### src/rtl/arith_op_scheduler_if.sv
// Request/response bundle for arith_op_scheduler: two requester channels plus a tagged result channel.
interface arith_op_scheduler_if #(parameter int WIDTH = 3);
  logic               req0_valid;
  logic               req0_ready;
  logic               req0_op;
  logic [WIDTH-1:0]   req0_a;
  logic [WIDTH-1:0]   req0_b;
  logic               req1_valid;
  logic               req1_ready;
  logic               req1_op;
  logic [WIDTH-1:0]   req1_a;
  logic [WIDTH-1:0]   req1_b;
  logic               rsp_valid;
  logic               rsp_ready;
  logic               rsp_id;
  logic [2*WIDTH-1:0] rsp_data;

  modport master (
    output req0_valid, req0_op, req0_a, req0_b,
    output req1_valid, req1_op, req1_a, req1_b,
    output rsp_ready,
    input  req0_ready, req1_ready, rsp_valid, rsp_id, rsp_data
  );

  modport slave (
    input  req0_valid, req0_op, req0_a, req0_b,
    input  req1_valid, req1_op, req1_a, req1_b,
    input  rsp_ready,
    output req0_ready, req1_ready, rsp_valid, rsp_id, rsp_data
  );
endinterface

### src/rtl/arith_op_scheduler.sv
// Round-robin shared add/shift-add multiply unit for two requesters, one op in flight.
// state | meaning
// IDLE  | waiting for a request; grants and accepts in the same cycle
// ADD   | single-cycle add of latched operands
// MUL   | WIDTH shift-add cycles, one multiplier bit per cycle
// RESP  | result held on rsp channel until rsp_ready
module arith_op_scheduler #(
  parameter int WIDTH = 3
) (
  input  logic          clk,
  input  logic          rst,
  arith_op_scheduler_if.slave bus,
  output logic          busy
);
  localparam int RW     = 2 * WIDTH;
  localparam int STEP_W = (WIDTH > 1) ? $clog2(WIDTH) : 1;

  typedef enum logic [1:0] {IDLE, ADD, MUL, RESP} state_t;

  state_t            state, state_nxt;
  logic              last_grant, last_grant_nxt;
  logic [WIDTH-1:0]  a_q, a_nxt;
  logic [WIDTH-1:0]  b_q, b_nxt;
  logic              id_q, id_nxt;
  logic [RW-1:0]     acc, acc_nxt;
  logic [STEP_W-1:0] step, step_nxt;
  logic              grant0, grant1;
  logic [RW-1:0]     partial;

  always_ff @(posedge clk) begin
    if (rst) begin
      state      <= IDLE;
      last_grant <= 1'b1;
      a_q        <= '0;
      b_q        <= '0;
      id_q       <= 1'b0;
      acc        <= '0;
      step       <= '0;
    end else begin
      state      <= state_nxt;
      last_grant <= last_grant_nxt;
      a_q        <= a_nxt;
      b_q        <= b_nxt;
      id_q       <= id_nxt;
      acc        <= acc_nxt;
      step       <= step_nxt;
    end
  end

  // Contention goes to whoever was not served last; a lone requester always wins.
  always_comb begin
    grant0 = bus.req0_valid & (~bus.req1_valid | last_grant);
    grant1 = bus.req1_valid & (~bus.req0_valid | ~last_grant);
    partial = b_q[step] ? ({{WIDTH{1'b0}}, a_q} << step) : '0;

    state_nxt      = state;
    last_grant_nxt = last_grant;
    a_nxt          = a_q;
    b_nxt          = b_q;
    id_nxt         = id_q;
    acc_nxt        = acc;
    step_nxt       = step;
    bus.req0_ready = 1'b0;
    bus.req1_ready = 1'b0;
    bus.rsp_valid  = 1'b0;
    bus.rsp_id     = 1'b0;
    bus.rsp_data   = '0;
    busy           = (state != IDLE) & ~rst;

    case (state)
      IDLE: begin
        bus.req0_ready = grant0 & ~rst;
        bus.req1_ready = grant1 & ~rst;
        if (grant0 | grant1) begin
          a_nxt     = grant1 ? bus.req1_a : bus.req0_a;
          b_nxt     = grant1 ? bus.req1_b : bus.req0_b;
          id_nxt    = grant1;
          acc_nxt   = '0;
          step_nxt  = '0;
          state_nxt = (grant1 ? bus.req1_op : bus.req0_op) ? ADD : MUL;
        end
      end
      ADD: begin
        acc_nxt   = {{WIDTH{1'b0}}, a_q} + {{WIDTH{1'b0}}, b_q};
        state_nxt = RESP;
      end
      MUL: begin
        acc_nxt = acc + partial;
        if (step == STEP_W'(WIDTH - 1)) begin
          step_nxt  = '0;
          state_nxt = RESP;
        end else begin
          step_nxt = step + 1'b1;
        end
      end
      RESP: begin
        bus.rsp_valid = ~rst;
        bus.rsp_id    = id_q & ~rst;
        bus.rsp_data  = rst ? '0 : acc;
        if (bus.rsp_ready) begin
          last_grant_nxt = id_q;
          state_nxt      = IDLE;
        end
      end
      default: state_nxt = IDLE;
    endcase
  end
endmodule

### src/flat_wrapper.sv
// flat-port wrapper written by rule: the top's interface ports become plain ports
module arith_op_scheduler_flat 
#(
  parameter int WIDTH = 3
)
  (clk, rst, busy, bus_req0_valid, bus_req0_op, bus_req0_a, bus_req0_b, bus_req1_valid, bus_req1_op, bus_req1_a, bus_req1_b, bus_rsp_ready, bus_req0_ready, bus_req1_ready, bus_rsp_valid, bus_rsp_id, bus_rsp_data);
  arith_op_scheduler_if #(.WIDTH(WIDTH)) bus_i ();
  input  logic clk;
  input  logic rst;
  output logic busy;
  input wire logic [$bits(bus_i.req0_valid)-1:0] bus_req0_valid;
  input wire logic [$bits(bus_i.req0_op)-1:0] bus_req0_op;
  input wire logic [$bits(bus_i.req0_a)-1:0] bus_req0_a;
  input wire logic [$bits(bus_i.req0_b)-1:0] bus_req0_b;
  input wire logic [$bits(bus_i.req1_valid)-1:0] bus_req1_valid;
  input wire logic [$bits(bus_i.req1_op)-1:0] bus_req1_op;
  input wire logic [$bits(bus_i.req1_a)-1:0] bus_req1_a;
  input wire logic [$bits(bus_i.req1_b)-1:0] bus_req1_b;
  input wire logic [$bits(bus_i.rsp_ready)-1:0] bus_rsp_ready;
  output wire logic [$bits(bus_i.req0_ready)-1:0] bus_req0_ready;
  output wire logic [$bits(bus_i.req1_ready)-1:0] bus_req1_ready;
  output wire logic [$bits(bus_i.rsp_valid)-1:0] bus_rsp_valid;
  output wire logic [$bits(bus_i.rsp_id)-1:0] bus_rsp_id;
  output wire logic [$bits(bus_i.rsp_data)-1:0] bus_rsp_data;
  assign bus_i.req0_valid = bus_req0_valid;
  assign bus_i.req0_op = bus_req0_op;
  assign bus_i.req0_a = bus_req0_a;
  assign bus_i.req0_b = bus_req0_b;
  assign bus_i.req1_valid = bus_req1_valid;
  assign bus_i.req1_op = bus_req1_op;
  assign bus_i.req1_a = bus_req1_a;
  assign bus_i.req1_b = bus_req1_b;
  assign bus_i.rsp_ready = bus_rsp_ready;
  assign bus_req0_ready = bus_i.req0_ready;
  assign bus_req1_ready = bus_i.req1_ready;
  assign bus_rsp_valid = bus_i.rsp_valid;
  assign bus_rsp_id = bus_i.rsp_id;
  assign bus_rsp_data = bus_i.rsp_data;
  arith_op_scheduler #(.WIDTH(WIDTH)) u_core (.clk(clk), .rst(rst), .bus(bus_i), .busy(busy));
endmodule
### config.mk
export PLATFORM = ihp-sg13g2
export DESIGN_NAME = arith_op_scheduler_flat
export DESIGN_NICKNAME = d
export VERILOG_FILES = /design/src/rtl/arith_op_scheduler_if.sv /design/src/rtl/arith_op_scheduler.sv /design/src/flat_wrapper.sv
export SDC_FILE = /design/constraint.sdc
export NUM_CORES = 1
export LEC_CHECK = 0
export ABC_AREA = 1
export BUFFER_PORTS_ARGS = -buffer_cell sg13g2_buf_2
export CAP_MARGIN = 0
export CORE_ASPECT_RATIO = 1.75
export CORE_MARGIN = 18
export CORE_UTILIZATION = 35
export DETAILED_ROUTE_END_ITERATION = 16
export SLEW_MARGIN = 20
export SYNTH_ARGS = -nofsm -noshare
export SYNTH_HDL_FRONTEND = slang
export SYNTH_SLANG_ARGS = --single-unit
### constraint.sdc
create_clock -name clk -period 3.35 [get_ports clk]
set_input_delay 0.1675 -clock clk [delete_from_list [all_inputs] [get_ports clk]]
set_output_delay 0.1675 -clock clk [all_outputs]
set_load 0.005 [all_outputs]
==> results.txt <==
* Setup repair after global routing missed its margin: false
* Clock tree root driver cell: sg13g2_buf_4
- Time the worst path needs with I/O delays and setup: between 1500 and 2000 ps
* Area enclosed by the die boundary: 14500 sq um
* Layout filler cell count: 449
- Entering global routing, the biggest net connects 9 pins.
- Crit Path Category: register to register
* Highest attainable clock frequency: 0.665 GHz
- After the first detailed-routing iteration, the DRC count stood at 92.
- Sequential area share after synthesis: 36.4%
* Crit path max-delay family: simple AND/OR/NAND/NOR gates
- The worst hold path begins at bus_req0_a[0].
* Metal3 wire length: 1.85 mm
- Counting flops and latches in the post-synthesis netlist gives 18.
* Detail Placement HPWL: 4.04 mm
- The core region is 6600 sq um.
* Setup fix buffers added after clock tree synthesis: 0
* Transition time of the tightest slew-check pin: 242 ps
* Max FO, Critical Path: 6
- Walking the worst path, the cells encountered are buf_1, nor2_2, nor2b_2, nand3_1, nand2_2, a21oi_2, o21ai_1, nand2_2, nand2_2, nand2_2, nand2_2, nand2_2, nand2_1, nor2b_2.
- Number of search-and-repair iterations in the first detailed-routing pass: 4
- In the final timing run, aggregate negative setup slack is 0 ps.
- Clock slew at reported path FFs: 40 ps
- Metal3 global-route usage: 7.24%
- The number of antenna violations at the first check in global routing came to 0.
- Metal4 Track Usage GR: 0%
* Required time at the worst-slack endpoint: 3420 ps
- Crit path max-delay cell type: sg13g2_dfrbpq_1
- Worst voltage drop across the vdd grid: 2090 uV
* Initial core utilization: a little under two fifths
- Total number of clock tree sinks: 18
* Launch point of the critical path: u_core.step[0]
* Result of the run: finished, final reports clean
- Cell row count: 28
* Number of inserted diodes: 0
* Relative slew slack: 90.3%
- Final antenna-violating net count: 0
- Routability-driven placement finished with a final weighted congestion of around 0.53.
- Post-detailed-route wirelength per cell: 19.7 um
* Number of max-fanout violations in the final report: 0
- Summed over all nets, wire length on Metal4 after detailed routing comes to 100 um.
- The worst setup path is launched from a register.
* Global routing Metal2 resource utilization: between 10% and 20%
- Metal2 wire length: 2.95 mm
- Port-buffer cells: 29
* Number of H-tree branching levels: 2
- In this run the power density over the cells is 211 nW/um^2.
- The number of buffers and inverters on the critical path is 1.
* Cell count after synthesis: 194
* Number of global-route vias before repair: 1321
- The cell that appears most often on the critical path is sg13g2_nand2_2.
- Wire length of the first global-routing pass: 7.81 mm
- Height of the die: between 100 and 150 um
* Max-slew violation count: 0
* Worst-case setup slack after placement: 1880 ps
- Number of clock buffers inserted by TritonCTS: 5
- In the routed layout, each cell is associated on average with a via count of 5.40.
- Detailed-route via count: approximately 1.4k
- Startpoint of the most critical register-to-register path: u_core.step[0]
* Buffer levels on the longest clock path: 2
* Number of well taps: 0
- The die is 98.9 um wide.
- Area of the mapped netlist: approximately 2400 sq um
- STA puts the critical path data arrival time at approximately 1600 ps.
- Number of warning messages in the yosys log: 1
- The worst setup path is captured at a register.
* Hold-fix buffers at CTS: 0
- The later pin in the worst-skew pair is clocked with a latency of 190 ps.
- Total length of routed wires: 4.93 mm
- The worst hold path belongs to the class primary input to register.
* Gr usage total: 5.07%
- Lkg Pwr: 237 nW
- Mean cell area of the mapped netlist: 12.5 sq um
* Final net count: 269
- The final hold violation count was 0.
- GR peak layer: Metal2
* DRC: 0
- # setup viols final: 0
- Cts repair resizes: 0
* Slowest Stage Delay on Critical Path: 250 ps
- 30 I/O pins were placed.
- Of the cells placed in the final design, the portion with a size suffix greater than 1 is 20.0%.
- Across the run, the number of max-cap violations was 0.
- Final cycle utilization of the critical path: 44.9%
* Clock tree from TritonCTS: done
- Largest clock skew in the final design: between 4 and 5 ps
* GRT Residual Overflow: 0
- Final worst slack: 1850 ps
- Synthesis instantiated 26 different standard cells from the library.
- Layout-stage area growth over the synthesis result: 18.7%
cells in the mapped netlist (all sizes together):
master / number / share of area, %
nand2: 33 / 11
nand3: 11 / 4.1
nor3: 8 / 3.3
nand2b: 3 / 1.1
dfrbpq: 18 / 36
tiehi: 1 / 0.30
a21o: 1 / 0.52
buf: 4 / 2.8
nand4: 1 / 0.45
inv: 30 / 7.5
nand3b: 3 / 1.6
o21ai: 12 / 4.5
and2: 1 / 0.37
nor2b: 6 / 2.5
a21oi: 27 / 11
xor2: 2 / 1.2
nor2: 27 / 8.4
a221oi: 6 / 3.6
metal layers:
metal | share of wire [%] | vias to the layer above
Metal5 | 0.39 | -
Metal4 | 2.0 | 3
Metal3 | 38 | 22
Metal2 | 60 | 577
Metal1 | - | 749
cells by family after synthesis:
| logic type | count (synthesis) | share of synthesized area [%] |
|---|---|---|
| buf+inv | 34 | 10.2 |
| flops | 18 | 36.4 |
| other cells | 1 | 0.299 |
| simple gates | 93 | 32.8 |
| compound gates | 46 | 19.1 |
| xor+xnor | 2 | 1.20 |
sequential cells by signal, indices dropped and copies added (netlist names):
signal,cells
u_core.acc,6
u_core.a_q,3
u_core.b_q,3
u_core.state,2
u_core.step,2
u_core.id_q,1
u_core.last_grant,1
cell usage in the layout (no fill, tap or decap):
cell              n
sg13g2_nand3b_1   3
sg13g2_xor2_1     2
sg13g2_nand2_1   26
sg13g2_inv_4      1
sg13g2_nor2_2     2
sg13g2_nand2_2    7
sg13g2_nand3_1   11
sg13g2_nand2b_1   3
sg13g2_a221oi_1   6
sg13g2_nor3_2     1
sg13g2_buf_2     29
sg13g2_nor3_1     7
sg13g2_nor2b_1    4
sg13g2_nand4_1    1
sg13g2_a21o_1     1
sg13g2_nor2_1    25
sg13g2_buf_1      7
sg13g2_a21oi_1   25
sg13g2_a21oi_2    2
sg13g2_o21ai_1   12
sg13g2_dfrbpq_1  18
sg13g2_buf_4      5
sg13g2_tiehi     18
sg13g2_inv_1     30
sg13g2_and2_1     1
sg13g2_nor2b_2    2
sg13g2_inv_8      1
worst min-delay path: cells and delay by family:
family          cells  cell delay [ps]
compound gates      1               50
buf+inv             1               60
simple gates        1               30
path summary, 6_finish.rpt:
path	to	slack, ps	cells after the start
max	u_core.acc[5]	1850	14
min	u_core.a_q[0]	160	3
max reg2reg	u_core.acc[5]	1850	14
min reg2reg	u_core.acc[1]	310	2
power breakdown:
| part | switching (mW) | internal [mW] |
|---|---|---|
| clock | 0.0542 | 0.0567 |
| sequential | 0.0192 | 0.329 |
| combinational | 0.0920 | 0.0554 |
| total | 0.165 | 0.441 |
cell type report:
type                       count  area (sq um)  share of cell area (%)
timing repair buffer          36           314                    10.9
multi-input combinational    141          1290                    44.7
tie                           18           131                    4.54
inverter                      30           181                    6.30
clock buffer                   5          72.6                    2.52
sequential                    18           882                    30.6
clock inverter                 2          10.9                   0.378
per-stage QoR:
step | utilization [%] | power, mW | cell area, sq um | std cells | hold slack [ps]
final | 43.6 | 0.606 | 2880 | 250 | 156
after global routing | 43.6 | 0.642 | 2880 | 250 | 142
after CTS | 43.6 | 0.610 | 2880 | 250 | 144
after detailed placement | 42.3 | 0.498 | 2800 | 243 | 302
after global placement | 42.3 | 0.496 | 2800 | 243 | 301
after floorplan | - | 0.462 | 2550 | 211 | 278
(Power assumes the default switching activity.)
